[config.mk]
export PLATFORM = asap7
export DESIGN_NAME = result_word_tx
export DESIGN_NICKNAME = d
export VERILOG_FILES = /design/src/rtl/matrix_uart_pkg.sv /design/src/rtl/uart_byte_tx.sv /design/src/rtl/result_word_tx.sv
export SDC_FILE = /design/constraint.sdc
export NUM_CORES = 1
export LEC_CHECK = 0
export ABC_CLOCK_PERIOD_IN_PS = 500
export BUFFER_PORTS_ARGS = -buffer_cell BUFx2_ASAP7_75t_R
export CORE_MARGIN = 1
export CORE_UTILIZATION = 54
export CORNER = WC
export DETAILED_ROUTE_END_ITERATION = 10
export PLACE_DENSITY = 0.78
export SETUP_SLACK_MARGIN = 2.0
export SLEW_MARGIN = 20
export SYNTH_ARGS = -nofsm -noshare
export SYNTH_HDL_FRONTEND = slang
export SYNTH_SLANG_ARGS = --single-unit
[constraint.sdc]
# times in ps, capacitances in fF
create_clock -name clk -period 500 [get_ports clk]
set_input_delay 50 -clock clk [delete_from_list [all_inputs] [get_ports clk]]
set_output_delay 50 -clock clk [all_outputs]
set_load 1 [all_outputs]
[src/rtl/matrix_uart_pkg.sv]
// matrix_uart_pkg: state encodings and constants shared by the result word
// transmitter and its byte serializer.
package matrix_uart_pkg;

   localparam int BYTES_PER_WORD = 4;

   typedef enum logic [1:0] {
      W_IDLE,
      W_SEND,
      W_CSUM
   } word_state_t;

   typedef enum logic [1:0] {
      B_IDLE,
      B_START,
      B_DATA,
      B_STOP
   } byte_state_t;

   // Byte idx of a word counted from the most significant end (0 = [31:24]).
   function automatic logic [7:0] select_byte(input logic [31:0] w, input logic [2:0] idx);
      case (idx)
         3'd0:    select_byte = w[31:24];
         3'd1:    select_byte = w[23:16];
         3'd2:    select_byte = w[15:8];
         default: select_byte = w[7:0];
      endcase
   endfunction

endpackage

[src/rtl/uart_byte_tx.sv]
// uart_byte_tx: 8N1 serializer for one byte at a time. A byte is taken on
// byte_valid while idle or during the final cycle of the previous stop bit,
// which lets consecutive bytes run back-to-back with no idle gap.
module uart_byte_tx #(
   parameter int CLKS_PER_BIT = 2
) (
   input  logic       clk,
   input  logic       rst,
   input  logic       byte_valid,
   input  logic [7:0] byte_data,
   output logic       byte_done,
   output logic       tx
);
   import matrix_uart_pkg::*;

   localparam int CNT_W = (CLKS_PER_BIT > 1) ? $clog2(CLKS_PER_BIT) : 1;
   localparam logic [CNT_W-1:0] CNT_MAX = CNT_W'(CLKS_PER_BIT - 1);

   byte_state_t      state;
   logic [CNT_W-1:0] cnt;
   logic [2:0]       bit_idx;
   logic [7:0]       shift;
   logic             bit_end;

   assign bit_end   = (cnt == CNT_MAX);
   assign byte_done = (state == B_STOP) && bit_end;

   // Bit timing and line state: start, eight data bits LSB first, stop.
   always_ff @(posedge clk) begin
      if (rst) begin
         state   <= B_IDLE;
         cnt     <= '0;
         bit_idx <= '0;
         shift   <= '0;
         tx      <= 1'b1;
      end else begin
         case (state)
            B_IDLE: begin
               tx  <= 1'b1;
               cnt <= '0;
               if (byte_valid) begin
                  state <= B_START;
                  shift <= byte_data;
                  tx    <= 1'b0;
               end
            end
            B_START: begin
               if (bit_end) begin
                  cnt     <= '0;
                  bit_idx <= '0;
                  state   <= B_DATA;
                  tx      <= shift[0];
               end else begin
                  cnt <= cnt + CNT_W'(1);
               end
            end
            B_DATA: begin
               if (bit_end) begin
                  cnt <= '0;
                  if (bit_idx == 3'd7) begin
                     state <= B_STOP;
                     tx    <= 1'b1;
                  end else begin
                     bit_idx <= bit_idx + 3'd1;
                     shift   <= {1'b0, shift[7:1]};
                     tx      <= shift[1];
                  end
               end else begin
                  cnt <= cnt + CNT_W'(1);
               end
            end
            B_STOP: begin
               if (bit_end) begin
                  cnt <= '0;
                  if (byte_valid) begin
                     state <= B_START;
                     shift <= byte_data;
                     tx    <= 1'b0;
                  end else begin
                     state <= B_IDLE;
                     tx    <= 1'b1;
                  end
               end else begin
                  cnt <= cnt + CNT_W'(1);
               end
            end
            default: begin
               state <= B_IDLE;
               cnt   <= '0;
               tx    <= 1'b1;
            end
         endcase
      end
   end

endmodule

[src/rtl/result_word_tx.sv]
// result_word_tx: streams 32-bit result matrix elements out of an 8N1 UART,
// four bytes per word, most significant byte first. frame_done marks the end
// of the word flagged by word_last.
// Optional feature: define RESULT_TX_CHECKSUM_EN to append a running XOR
// checksum byte after each frame's last word.
module result_word_tx #(
   parameter int CLOCK_FREQ = 50000000,
   parameter int BAUD_RATE  = 9600
) (
   input  logic        clk,
   input  logic        rst,
   input  logic        word_valid,
   input  logic [31:0] word_data,
   input  logic        word_last,
   output logic        word_ready,
   output logic        uart_tx,
   output logic        busy,
   output logic        frame_done
);
   import matrix_uart_pkg::*;

   localparam int CLKS_RAW     = CLOCK_FREQ / BAUD_RATE;
   localparam int CLKS_PER_BIT = (CLKS_RAW < 2) ? 2 : CLKS_RAW;
   localparam logic [2:0] LAST_IDX = 3'(BYTES_PER_WORD);

   word_state_t w_state;
   logic [31:0] word_reg;
   logic        last_reg;
   logic [2:0]  next_idx;
   logic        byte_valid;
   logic [7:0]  byte_data;
   logic        byte_done;

`ifdef RESULT_TX_CHECKSUM_EN
   logic [7:0]  csum;
`endif

   // Chooses the next byte for the serializer: byte 0 straight from the input
   // on acceptance so the start bit appears one cycle later, the rest from the
   // captured word as each stop bit finishes.
   always_comb begin
      byte_valid = 1'b0;
      byte_data  = 8'h00;
      case (w_state)
         W_IDLE: begin
            if (word_valid && word_ready) begin
               byte_valid = 1'b1;
               byte_data  = word_data[31:24];
            end
         end
         W_SEND: begin
            if (byte_done) begin
               if (next_idx != LAST_IDX) begin
                  byte_valid = 1'b1;
                  byte_data  = select_byte(word_reg, next_idx);
               end
`ifdef RESULT_TX_CHECKSUM_EN
               else if (last_reg) begin
                  byte_valid = 1'b1;
                  byte_data  = csum;
               end
`endif
            end
         end
         default: begin
            byte_valid = 1'b0;
         end
      endcase
   end

   // Word sequencer: accept a word, walk its bytes, then close the word or frame.
   always_ff @(posedge clk) begin
      if (rst) begin
         w_state    <= W_IDLE;
         word_ready <= 1'b0;
         busy       <= 1'b0;
         frame_done <= 1'b0;
         word_reg   <= '0;
         last_reg   <= 1'b0;
         next_idx   <= '0;
      end else begin
         frame_done <= 1'b0;
         case (w_state)
            W_IDLE: begin
               word_ready <= 1'b1;
               if (word_valid && word_ready) begin
                  word_ready <= 1'b0;
                  busy       <= 1'b1;
                  word_reg   <= word_data;
                  last_reg   <= word_last;
                  next_idx   <= 3'd1;
                  w_state    <= W_SEND;
               end
            end
            W_SEND: begin
               if (byte_done) begin
                  if (next_idx != LAST_IDX) begin
                     next_idx <= next_idx + 3'd1;
                  end else begin
`ifdef RESULT_TX_CHECKSUM_EN
                     if (last_reg) begin
                        w_state <= W_CSUM;
                     end else begin
                        w_state    <= W_IDLE;
                        word_ready <= 1'b1;
                        busy       <= 1'b0;
                        frame_done <= 1'b0;
                        next_idx   <= '0;
                     end
`else
                     w_state    <= W_IDLE;
                     word_ready <= 1'b1;
                     busy       <= 1'b0;
                     frame_done <= last_reg;
                     next_idx   <= '0;
`endif
                  end
               end
            end
`ifdef RESULT_TX_CHECKSUM_EN
            W_CSUM: begin
               if (byte_done) begin
                  w_state    <= W_IDLE;
                  word_ready <= 1'b1;
                  busy       <= 1'b0;
                  frame_done <= 1'b1;
                  next_idx   <= '0;
               end
            end
`endif
            default: begin
               w_state    <= W_IDLE;
               word_ready <= 1'b0;
               busy       <= 1'b0;
               next_idx   <= '0;
            end
         endcase
      end
   end

`ifdef RESULT_TX_CHECKSUM_EN
   // Running XOR of every payload byte issued; cleared once the checksum byte has gone out.
   always_ff @(posedge clk) begin
      if (rst) begin
         csum <= 8'h00;
      end else if ((w_state == W_CSUM) && byte_done) begin
         csum <= 8'h00;
      end else if (byte_valid && (next_idx != LAST_IDX)) begin
         csum <= csum ^ byte_data;
      end
   end
`endif

   uart_byte_tx #(
      .CLKS_PER_BIT(CLKS_PER_BIT)
   ) u_byte_tx (
      .clk       (clk),
      .rst       (rst),
      .byte_valid(byte_valid),
      .byte_data (byte_data),
      .byte_done (byte_done),
      .tx        (uart_tx)
   );

endmodule
## Yosys cells after proc, flatten, opt, wreduce, memory -nomap -nowiden

Cells that the tools add are included.

- Register bits after elaboration: 68
- Input bits: 36

- Add/subtract/negate cells: 3
- Equality and inequality tests: 18
- Multiplexer cells: 49
- Bitwise operators: 2
- Reduce and logical (&&, ||, !) cells: 17

Operator list:

| kind | count |
|---|---|
| $mux 8 | 7 |
| $pmux 8 s3 | 2 |
| $pmux 13 s2 | 1 |
| $mux 3 | 6 |
| $mux 2 | 8 |
| $pmux 8 s2 | 1 |
| $mux 1 | 15 |
| $add 13x1->13 const B | 1 |
| $eq 13x13->1 const B | 1 |
| $mux 13 | 1 |
| $pmux 3 s2 | 2 |
| $ne 2x2->1 const B | 5 |
| $ne 2x1->1 const B | 4 |
| $pmux 2 s4 | 1 |
| $reduce_and 4->1 | 2 |
| $add 3x1->3 const B | 2 |
| $pmux 1 s2 | 3 |
| $reduce_and 2->1 | 3 |
| $reduce_and 3->1 | 2 |
| $reduce_and 5->1 | 1 |
| $eq 2x1->1 const B | 2 |
| $eq 2x2->1 const B | 2 |
| $logic_not 2->1 | 2 |
| $pmux 1 s4 | 1 |
| other kinds (12) | 14 |

## Depth between registers and ports, before layout

Gate-level depths: netlist (run 1).

- Depth after elaboration: 8
- Mapped depth: 7

## Cells and area by module

From an unflattened synthesis (run 1), not the netlist that was laid out.

- Cell total of the unflattened synthesis: 420
- Area, all modules: 53.057 µm²

Modules (own cells, without submodules):

| module | instances | cells an instance | area each (µm²) | seq. area each (µm²) |
|---|---|---|---|---|
| result_word_tx | 1 | 259 | 32.076 | 11.372 |
| uart_byte_tx | 1 | 161 | 20.981 | 7.873 |

## Least setup slack after synthesis (run 1)

No wires, ideal clock.

- Kind: register to register
- Start point: register u_byte_tx.cnt[0]
- End point: register u_byte_tx.shift[1]
- Setup time: 8.2 ps
- Arrival time: 484.1 ps
- Data required time: 491.8 ps
- Slack: 7.7 ps
- Cell stages (with the launch flop): 8
- Buffers on the path: 2
- Cells stage by stage: DFFHQNx1 OR3x1 OR5x1 OR4x1 BUFx6f AND4x2 AO32x1 BUFx3

- Word-level cells in the longest chain between the ends: 7

RTL lines:

| element | RTL line | text |
|---|---|---|
| start, declared | uart_byte_tx.sv:20 | `logic [CNT_W-1:0] cnt;` |
| start signal, assigned | uart_byte_tx.sv:54 | `cnt <= cnt + CNT_W'(1);` |
| start signal, assigned | uart_byte_tx.sv:69 | `cnt <= cnt + CNT_W'(1);` |
| start signal, assigned | uart_byte_tx.sv:84 | `cnt <= cnt + CNT_W'(1);` |
| $eq 13x13->1 * | uart_byte_tx.sv:25 | `assign bit_end = (cnt == CNT_MAX);` |
| $logic_and 1x1->1 | uart_byte_tx.sv:26 | `assign byte_done = (state == B_STOP) && bit_end;` |
| $mux 8 or $mux 1 (tied branches) | result_word_tx.sv:52 | `if (byte_done) begin` |
| $pmux 8 s2 or $pmux 1 s2 (tied branches) | result_word_tx.sv:44 | `case (w_state)` |
| $mux 8 | uart_byte_tx.sv:41, uart_byte_tx.sv:75 |  |
| $mux 8 | uart_byte_tx.sv:73 | `if (bit_end) begin` |
| $pmux 8 s3 | uart_byte_tx.sv:37 | `case (state)` |
| end signal, assigned | uart_byte_tx.sv:43 | `shift <= byte_data;` |
| end signal, assigned | uart_byte_tx.sv:65 | `shift <= {1'b0, shift[7:1]};` |
| end signal, assigned | uart_byte_tx.sv:77 | `shift <= byte_data;` |
| end, declared | uart_byte_tx.sv:22 | `logic [7:0] shift;` |

Every way passes the cells marked *; elsewhere a longest branch is shown, timed or not. The select of a mux whose other input is x is not followed.
A chain may end at the register's enable or synchronous reset.

## Worst setup path after layout (run 1)

- Start point: register u_byte_tx.cnt[2]
- End point: register u_byte_tx.shift[5]

The elaborated chain is that of the path after synthesis.

==> results.json, run 1 <==
{
  "cts.sinks": 66,
  "final_hold_viol_count": 0,
  "worst_slew_pin_slew_ps": 176,
  "final_common_cell": "BUFx2",
  "arrival_ps": 572,
  "finalPower_mw": 0.262,
  "initial_core_util_pct": 55.0,
  "wl_m3_um": 447,
  "wl_m2_um": 369,
  "worst_hold_path.num_cells": 3,
  "setup_viol": 0,
  "postCtsSetupBuffers": 0,
  "worst-r2r-setup-slack_ps": 17,
  "cts_tree": "done",
  "p_leak_nw": 683,
  "crit_path_end_kind": "register",
  "hold_class": "in -> reg",
  "crit_fanout": 9,
  "status": "complete, no violations",
  "critPathKind": "reg -> reg",
  "cts_buffer_depth": 2,
  "required_ps": 589,
  "async_flop_share_pct": 0,
  "syn-num-nets": 444,
  "area_delta_synth_final_pct": 9.82,
  "fin_skew_ps": 10.3,
  "final_nets": 476,
  "synthesis.area_um2": 52.3,
  "syn_area_per_cell_um2": 0.128,
  "grt_usage_pct": 8.63,
  "synth.distinct_cells": 32,
  "cts_made_buffers": 9,
  "layout_common_cells": "BUFx2, DFFHQNx1, NAND2x1",
  "design.core.area_um2": 95.0,
  "wirelength_um": 938,
  "vias_per_cell": 7.13,
  "largest_register_ffs": 32,
  "drv_cap": 0,
  "drt-initial-drc-count": 160,
  "synth_warnings": 1,
  "gp_congestion": 0.572,
  "dp_slack_ps": 16.8,
  "rsz0062_at_grt": "no",
  "grt_pass1_vias": 3504,
  "num-fill-cells": 470,
  "drt-wirelength-per-cell_um": 1.82,
  "drtAntennaViolNets": 0,
  "diodes": 0,
  "ir_drop_mv": 1.72,
  "dpl.hpwl_um": 685,
  "tns_ps": 0,
  "fp.dieArea_um2": 140,
  "drcViolationCount": 0,
  "synth-seq-cells": 66,
  "min_period_over_period_pct": 96.6,
  "r2r_cells": 5,
  "syn_inst": 408,
  "port_buffers": 39,
  "powerDensity_nw_per_um2": 4560,
  "synth_ff_type": "DFFHQNx1",
  "max-slew-margin-rel_pct": 45.1,
  "min_period_ps": 483,
  "num_vias": 3670,
  "fmax_mhz": 2070,
  "htreeDepth": 3,
  "ios": 40,
  "clock_latency_ps": 96,
  "cp-start-kind": "register",
  "overflow": 0,
  "cts_root_buffer": "BUFx2",
  "layout_setup_ws_ps": 17.1,
  "die_width_um": 11.8,
  "post-route-util_pct": 60.4,
  "grt_pass1_wl_um": 1570,
  "synth_seq_area_share_pct": 36.8,
  "core.rowCount": 36,
  "layout-drive-gt1-share_pct": 41.3,
  "fp.dieH_um": 11.8,
  "clk_pin_slew_ps": 51,
  "dr_wl_m4_um": 83,
  "final-max-slew-violation-count": 0,
  "first_pass_iters": 4,
  "grt_max_degree": 40
}
## stage by stage
| stage | cell area [um2] | std cells | hold slack [ps] |
|---|---|---|---|
| after floorplan | 52.3 | 408 | 78.1 |
| after global placement | 53.2 | 466 | 84.1 |
| after detailed placement | 53.2 | 466 | 84.4 |
| after CTS | 56.7 | 506 | 0.577 |
| after global routing | 57.4 | 515 | 14.7 |
| final | 57.4 | 515 | 21.5 |
## cells in the mapped netlist (all sizes together), types with 8 or more instances
cell / number / area share, %
BUF: 68 / 9.8
DFFHQN: 66 / 37
NAND2: 45 / 7.5
OA211: 36 / 8.0
INV: 33 / 2.8
OR3: 19 / 3.2
AND2: 17 / 2.8
AO32: 16 / 3.6
OAI21: 15 / 3.3
AND3: 13 / 2.2
AO21: 12 / 2.0
AOI21: 11 / 2.5
AO211: 9 / 4.0
OR4: 8 / 1.6
## cells by family (layout without fill, tap and decap cells)
| family | Yosys count | in the layout | share of synthesized area (%) |
|---|---|---|---|
| and+or+nand+nor | 124 | 124 | 22.0 |
| xor gates and xnor gates | 4 | 4 | 1.23 |
| AOI/OAI and AO/OA | 113 | 113 | 27.4 |
| DFF | 66 | 66 | 36.8 |
| buffers and inverters | 101 | 136 | 12.6 |
## worst paths after layout
| kind | startpoint | end |
|---|---|---|
| setup / recovery | u_byte_tx.cnt[2] | u_byte_tx.shift[5] |
| setup reg to reg | u_byte_tx.cnt[2] | u_byte_tx.shift[5] |
| hold / removal | word_data[0] | word_reg[0] |
| hold reg to reg | u_byte_tx.tx | u_byte_tx.tx |
## critical path, cell delays in order, from the launching register on
cell,delay (ps)
DFFHQNx1,110
OR3x1,68
OR5x1,81
OR4x2,108
AND4x2,58
AO32x1,50
## layout make-up
class / instances / area, um2 / share of cell area (%)
multi-input cells: 241 / 26.5 / 46.1
repair buffers: 89 / 6.52 / 11.4
well taps: 72 / 2.10 / 3.66
inverters: 33 / 1.44 / 2.51
flip-flops and latches: 66 / 19.2 / 33.5
clock buffers: 14 / 1.65 / 2.87
## layer usage
metal	global-route usage (%)	part of all wire, %	vias to the layer above
M7	0	0	-
M4	2.59	8.8	40
M1	-	-	1472
M5	3.43	4.1	0
M2	19.9	39	1974
M3	16.5	48	184
M6	0	0	0
## what timing repair did
| item | in CTS | in global routing |
|---|---|---|
| endpoints found under the hold margin | 28 | 10 |
| resized for setup | 0 | 1 |
| hold buffers | 26 | 9 |
| setup endpoints to repair | 0 | 8 |
## power breakdown
group | switching [mW] | total, mW | internal [mW]
sequential | 0.00495 | 0.136 | 0.131
clock | 0.0413 | 0.0861 | 0.0447
combinational | 0.0177 | 0.0395 | 0.0214
total | 0.0640 | 0.262 | 0.197
Note: power is estimated with default switching activity, not from simulation.
==> inputs of run 2 (changes only) <==
ABC_AREA = 1   (was default)
==> run 2 against run 1 <==
- first-iteration DRC count fell by 63%
- die area fell by 1.8%
- combinational power rose by 21%
- sequential share of layout area fell by 1.3 points
- clock power rose by 29%
- critical path type unchanged
- largest cell class unchanged
==> results.json, run 2 <==
{
  "cts_hold_buf": 29,
  "worst_slew_pin_slew_ps": 150,
  "final_hold_viol_count": 0,
  "synth.most_common_cell": "INVx1",
  "cp-start-kind": "register",
  "critPathCapture": "u_byte_tx.cnt[2]",
  "status": "complete, no violations",
  "slowest_stage": "DFFHQNx1",
  "critPathKind": "reg -> reg",
  "postCtsSetupBuffers": 0,
  "cts_made_buffers": 9,
  "grt_max_degree": 28,
  "p_leak_nw": 729,
  "layout_common_cells": "BUFx2, INVx1, DFFHQNx1",
  "gp_congestion": 0.523,
  "min_period_ps": 449,
  "arrival_ps": 524,
  "async_flop_share_pct": 0,
  "p_sw_mw": 0.0724,
  "synthesis.area_um2": 51.2,
  "fmax_mhz": 2220,
  "synth_ff_type": "DFFHQNx1",
  "r2r-end": "u_byte_tx.cnt[2]",
  "port_buffers": 39,
  "core.rowCount": 35,
  "post-route-util_pct": 65.4,
  "dpl.hpwl_um": 639,
  "post_cts_resized": 0,
  "crit_path_end_kind": "register",
  "drt-wirelength-per-cell_um": 1.58,
  "synth_warnings": 1,
  "max-slew-margin-rel_pct": 53.2,
  "hold_class": "in -> reg",
  "fin_area_um2": 59.8,
  "cts_root_buffer": "BUFx2",
  "synth_largest_area_cell": "DFFHQNx1",
  "tns_ps": 0,
  "cts_buffer_depth": 2,
  "drt-initial-drc-count": 60,
  "ir_drop_mv": 1.81,
  "area_delta_synth_final_pct": 16.8,
  "dp_slack_ps": 60.0,
  "pwr-share-comb_pct": 16.2,
  "r2r_cells": 7,
  "slowest_delay_ps": 110,
  "drtAntennaViolNets": 0,
  "layout-drive-gt1-share_pct": 36.2,
  "crit_fanout": 8,
  "cts_tree": "done",
  "num-fill-cells": 475,
  "cp-startpoint": "u_byte_tx.cnt[0]",
  "ios": 40,
  "fp.dieArea_um2": 138,
  "synth_seq_area_share_pct": 37.6,
  "synth-seq-cells": 66,
  "grt_usage_pct": 8.24,
  "yosysTopAreaCellShare_pct": 37.6,
  "clk_pin_slew_ps": 55,
  "dp.cells": 506,
  "synth_common_cells": "INVx1, DFFHQNx1, NAND2x1, OA21x2, OAI21x1",
  "fp.dieH_um": 11.7,
  "htreeDepth": 3,
  "cp.buffers_inverters": 1,
  "overflow": 0,
  "wirelength_um": 889,
  "placed_cell_area_um2": 54.6,
  "grt_pass1_vias": 3352,
  "num_vias": 3578,
  "clock_power_share_pct": 37.8,
  "layout.cells.non_filler": 562,
  "finalPower_mw": 0.295,
  "sw_frac_of_total_pct": 24.5,
  "first_pass_iters": 2,
  "clock_latency_ps": 97,
  "p_int_mw": 0.222,
  "rsz0062_at_grt": "no",
  "layout_setup_ws_ps": 50.5,
  "power_frac_seq_pct": 46.1,
  "fin_skew_ps": 9.31,
  "syn_inst": 418,
  "drv_cap": 0,
  "worst-r2r-setup-slack_ps": 51,
  "initial_core_util_pct": 56.0,
  "min_period_over_period_pct": 89.9,
  "design.core.area_um2": 91.3,
  "grt_pass1_wl_um": 1470,
  "path_depth": 7,
  "final_common_cell": "BUFx2",
  "syn-num-nets": 454,
  "cpLargestDelayFamily": "simple AND/OR/NAND/NOR gates",
  "yosys-top-cells-area": "DFFHQNx1, OA21x2, OAI21x1, NAND2x1, AOI21x1",
  "required_ps": 575,
  "syn_area_per_cell_um2": 0.122,
  "cts.sinks": 66,
  "worst_hold_path.num_cells": 3,
  "synth.distinct_cells": 29,
  "setup_viol": 0,
  "final-max-slew-violation-count": 0,
  "largest_register_ffs": 32,
  "path_cells": "NOR2x2 -> NAND3x2 -> NOR3x2 -> NOR2x1 -> NAND2x2 -> INVx1 -> AND3x1",
  "drcViolationCount": 0,
  "timing.rr.start": "u_byte_tx.cnt[0]",
  "powerDensity_nw_per_um2": 4930,
  "die_width_um": 11.7,
  "worst_hold_slack_ps": 9.43,
  "final_nets": 523,
  "vias_per_cell": 6.37,
  "diodes": 0
}
## run 2: cell types whose count changed in the layout (fill, tap and decap cells not counted), moves of 16 or more
cell,delta
OA211x2,-23
AOI21x1,+17
AO32x1,-16
OA21x2,+30
NOR2x1,+22
INVx1,+33
OR3x1,-16
## run 2: cells by family (layout without fill, tap and decap cells)
| group | Yosys count | after routing | synth area share (%) |
|---|---|---|---|
| buf+inv | 101 | 175 | 10.9 |
| simple gates | 110 | 110 | 20.8 |
| xor+xnor | 3 | 3 | 0.940 |
| compound gates | 138 | 138 | 29.8 |
| flops | 66 | 66 | 37.6 |
## run 2: area by class of cell
class	count	area (um2)	share of cell area (%)
clock buffers	16	2.29	3.83
inverters	70	3.12	5.22
multi-input cells	251	26.4	44.1
flip-flops and latches	66	19.2	32.2
well taps	70	2.04	3.42
repair buffers	89	6.71	11.2
## run 2: power by group through the flow
stage	Clock (mW)	Sequential, mW	Combinational (mW)
after global routing	0.116	0.136	0.0502
after detailed placement	0	0.141	0.0433
after CTS	0.112	0.136	0.0465
after global placement	0	0.141	0.0428
after floorplan	0	0.141	0.0383
final	0.111	0.136	0.0476
## run 2: how the worst min path moves through the flow
stage / slack, ps / start / to
global placement: 91 / last_reg / frame_done
global route: 0.9 / word_last / last_reg
finish: 9 / rst / u_byte_tx.bit_idx[1]
detailed placement: 90 / last_reg / frame_done
CTS: 1 / word_data[26] / word_reg[26]
floorplan: 67 / word_last / last_reg
## run 2: routing by layer
layer | wire, um | track usage [%] | vias up | share of wire (%)
M1 | - | - | 1488 | -
M2 | 356 | 18.3 | 1896 | 40
M3 | 423 | 15.9 | 160 | 48
M7 | 0 | 0 | - | 0
M6 | 0 | 0 | 0 | 0
M5 | 37 | 3.53 | 0 | 4.2
M4 | 71 | 2.73 | 34 | 8.0
## run 2: worst min-delay path: stages
cell and delay (ps):
BUFx2 19, BUFx2 45, AOI21x1 20
==> inputs of run 3 (changes only) <==
CORE_ASPECT_RATIO = 0.75   (was default)
SYNTH_HIERARCHICAL = 1   (was default)
SYNTH_MINIMUM_KEEP_SIZE = 0   (was default)
==> run 3 against run 2 <==
- global-route usage up 0.52 points
- non-clock buffer count grew 11
- via count is 11% higher
- power rose by 25%
- die area increased by 15%
- clock power increased by 17%
- worst hold slack got worse by 4.9 ps
- routed wire length increased by 21%
- clock skew down 2.6 ps
- critical path type unchanged
- critical endpoint is now u_byte_tx/shift[5]
==> results.json, run 3 <==
{
  "clock_latency_ps": 93,
  "wl_m2_um": 476,
  "layout_common_cells": "BUFx2, DFFHQNx1, INVx1",
  "clk_pin_slew_ps": 35,
  "synth_common_cells": "DFFHQNx1, INVx1, NOR2x1, OA21x2, NAND2x1",
  "timing.rr.start": "u_byte_tx/cnt[9]",
  "arrival_ps": 551,
  "vias_per_cell": 6.39,
  "synth_ff_type": "DFFHQNx1",
  "cp-startpoint": "u_byte_tx/cnt[9]",
  "ff_latch_area_um2": 19.2,
  "layout.cells.non_filler": 624,
  "core.rowCount": 33,
  "finalPower_mw": 0.370,
  "yosysTopAreaCellShare_pct": 31.9,
  "syn-num-nets": 499,
  "cts_tree": "done",
  "min_period_over_period_pct": 96.8,
  "worst-r2r-setup-slack_ps": 16,
  "synth_warnings": 33,
  "status": "complete, no violations",
  "synth_seq_area_share_pct": 31.9,
  "hold_class": "in -> reg",
  "overflow": 0,
  "initial_core_util_pct": 55.8,
  "multiInputGateArea_um2": 35.3,
  "final_nets": 589,
  "htreeDepth": 3,
  "dp.cells": 571,
  "tns_ps": 0,
  "synth.most_common_cell": "DFFHQNx1",
  "ir_drop_mv": 2.30,
  "cts_buffer_depth": 2,
  "drt-wirelength-per-cell_um": 1.72,
  "first_pass_iters": 3,
  "min_period_ps": 484,
  "yosys-top-cells-area": "DFFHQNx1, OA21x2, NAND3x1, AOI21x1, NOR2x1",
  "worst_slew_pin_slew_ps": 219,
  "cp-start-kind": "register",
  "fp.dieArea_um2": 159,
  "final_common_cell": "BUFx2",
  "fp.dieH_um": 11.2,
  "powerDensity_nw_per_um2": 5300,
  "setup_viol": 0,
  "diodes": 0,
  "grt_max_degree": 35,
  "area_delta_synth_final_pct": 15.7,
  "p_leak_nw": 899,
  "final_hold_viol_count": 0,
  "cts_root_buffer": "BUFx4",
  "synthesis.area_um2": 60.4,
  "cts.sinks": 66,
  "layout-drive-gt1-share_pct": 39.6,
  "fin_skew_ps": 6.70,
  "num-fill-cells": 534,
  "synth-seq-cells": 66,
  "crit_path_end_kind": "register",
  "wirelength_um": 1070,
  "synth_largest_area_cell": "DFFHQNx1",
  "syn_area_per_cell_um2": 0.130,
  "dpl.hpwl_um": 787,
  "ios": 40,
  "final-max-slew-violation-count": 0,
  "fmax_mhz": 2070,
  "cts_made_buffers": 9,
  "drv_cap": 0,
  "synth.distinct_cells": 35,
  "async_flop_share_pct": 0,
  "min-delay-start": "word_valid",
  "syn_inst": 463,
  "max-slew-margin-rel_pct": 31.7,
  "die_width_um": 14.2,
  "drt-initial-drc-count": 79,
  "port_buffers": 39,
  "drcViolationCount": 0,
  "drtAntennaViolNets": 0,
  "dr_wl_m4_um": 88,
  "largest_register_ffs": 32,
  "grt_pass1_wl_um": 1750,
  "num_vias": 3988,
  "gp_congestion": 0.528,
  "grt_pass1_vias": 3770,
  "design.core.area_um2": 108,
  "worst_hold_slack_ps": 4.48,
  "critPathKind": "reg -> reg",
  "rsz0062_at_grt": "no",
  "required_ps": 567,
  "wl_m3_um": 487,
  "grt_usage_pct": 8.76,
  "crit_fanout": 8
}
-- run 3: cell types whose count changed in the layout (fill, tap and decap cells not counted), moves of 9 or more --
cell / previous run / this run
NOR2x1: 25 / 48
OA21x2: 36 / 45
OA211x2: 13 / 0
BUFx4: 0 / 9
NAND3x1: 1 / 28
INVx1: 66 / 50
AND3x1: 25 / 5
-- run 3: cells by family (layout without fill, tap and decap cells) --
group,count (synthesis),count (layout),share of synthesized area [%]
buffers and inverters,86,181,10.2
xor gates and xnor gates,5,5,1.33
AOI/OAI and AO/OA,132,132,23.9
DFF,66,66,31.9
and+or+nand+nor,174,174,32.7
-- run 3: layer usage --
| metal | part of all wire [%] | GRT usage (%) |
|---|---|---|
| M2 | 44 | 21.8 |
| M5 | 2.0 | 1.76 |
| M4 | 8.2 | 3.45 |
| M6 | 0 | 0 |
| M3 | 45 | 15.8 |
| M7 | 0 | 0 |
-- run 3: layout make-up --
| type | instances | area share, % |
|---|---|---|
| inverters | 65 | 4.70 |
| flip-flops and latches | 66 | 27.5 |
| well taps | 66 | 2.75 |
| clock buffers | 14 | 3.59 |
| multi-input cells | 311 | 50.5 |
| clock inverters | 2 | 0.271 |
| repair buffers | 100 | 10.7 |
-- run 3: worst paths after layout --
path,endpoint,cells after the start
worst max-delay path,u_byte_tx/shift[5],11
worst min-delay path,word_ready,4
worst max register to register,u_byte_tx/shift[5],11
worst min register to register,frame_done,2
-- run 3: power by group --
part / internal (mW) / switching (mW) / total, mW
clock: 0.0822 / 0.0482 / 0.130
combinational: 0.0363 / 0.0608 / 0.0978
sequential: 0.136 / 0.00534 / 0.142
-- run 3: timing repair --
| item | CTS | global route |
|---|---|---|
| setup endpoints to repair | 8 | 8 |
| setup buffers | 4 | 4 |
| gates resized for setup | 3 | 3 |
| hold buffers | 26 | 3 |
| cloned | 0 | 0 |
| hold endpoints to repair | 26 | 3 |
| pin swaps | 1 | 8 |
-- run 3: stage by stage --
stage	util, %	setup WS [ps]	area, um2
after CTS	64.0	2.36	69.3
after floorplan	-	5.53	60.4
final	64.5	16.0	69.9
after global routing	64.5	2.62	69.9
after global placement	59.2	2.07	64.1
after detailed placement	59.2	-10.5	64.1
-- run 3: critical path: stages (launching register included) --
cell and delay, ps:
DFFHQNx1 90, AND2x4 36, AND3x1 40, AND5x2 56, AND2x4 37, INVx4 14, NOR2x2 48, OAI21x1 35
OAI21x1 24, AO21x1 35, NAND3x1 20, AOI21x1 23
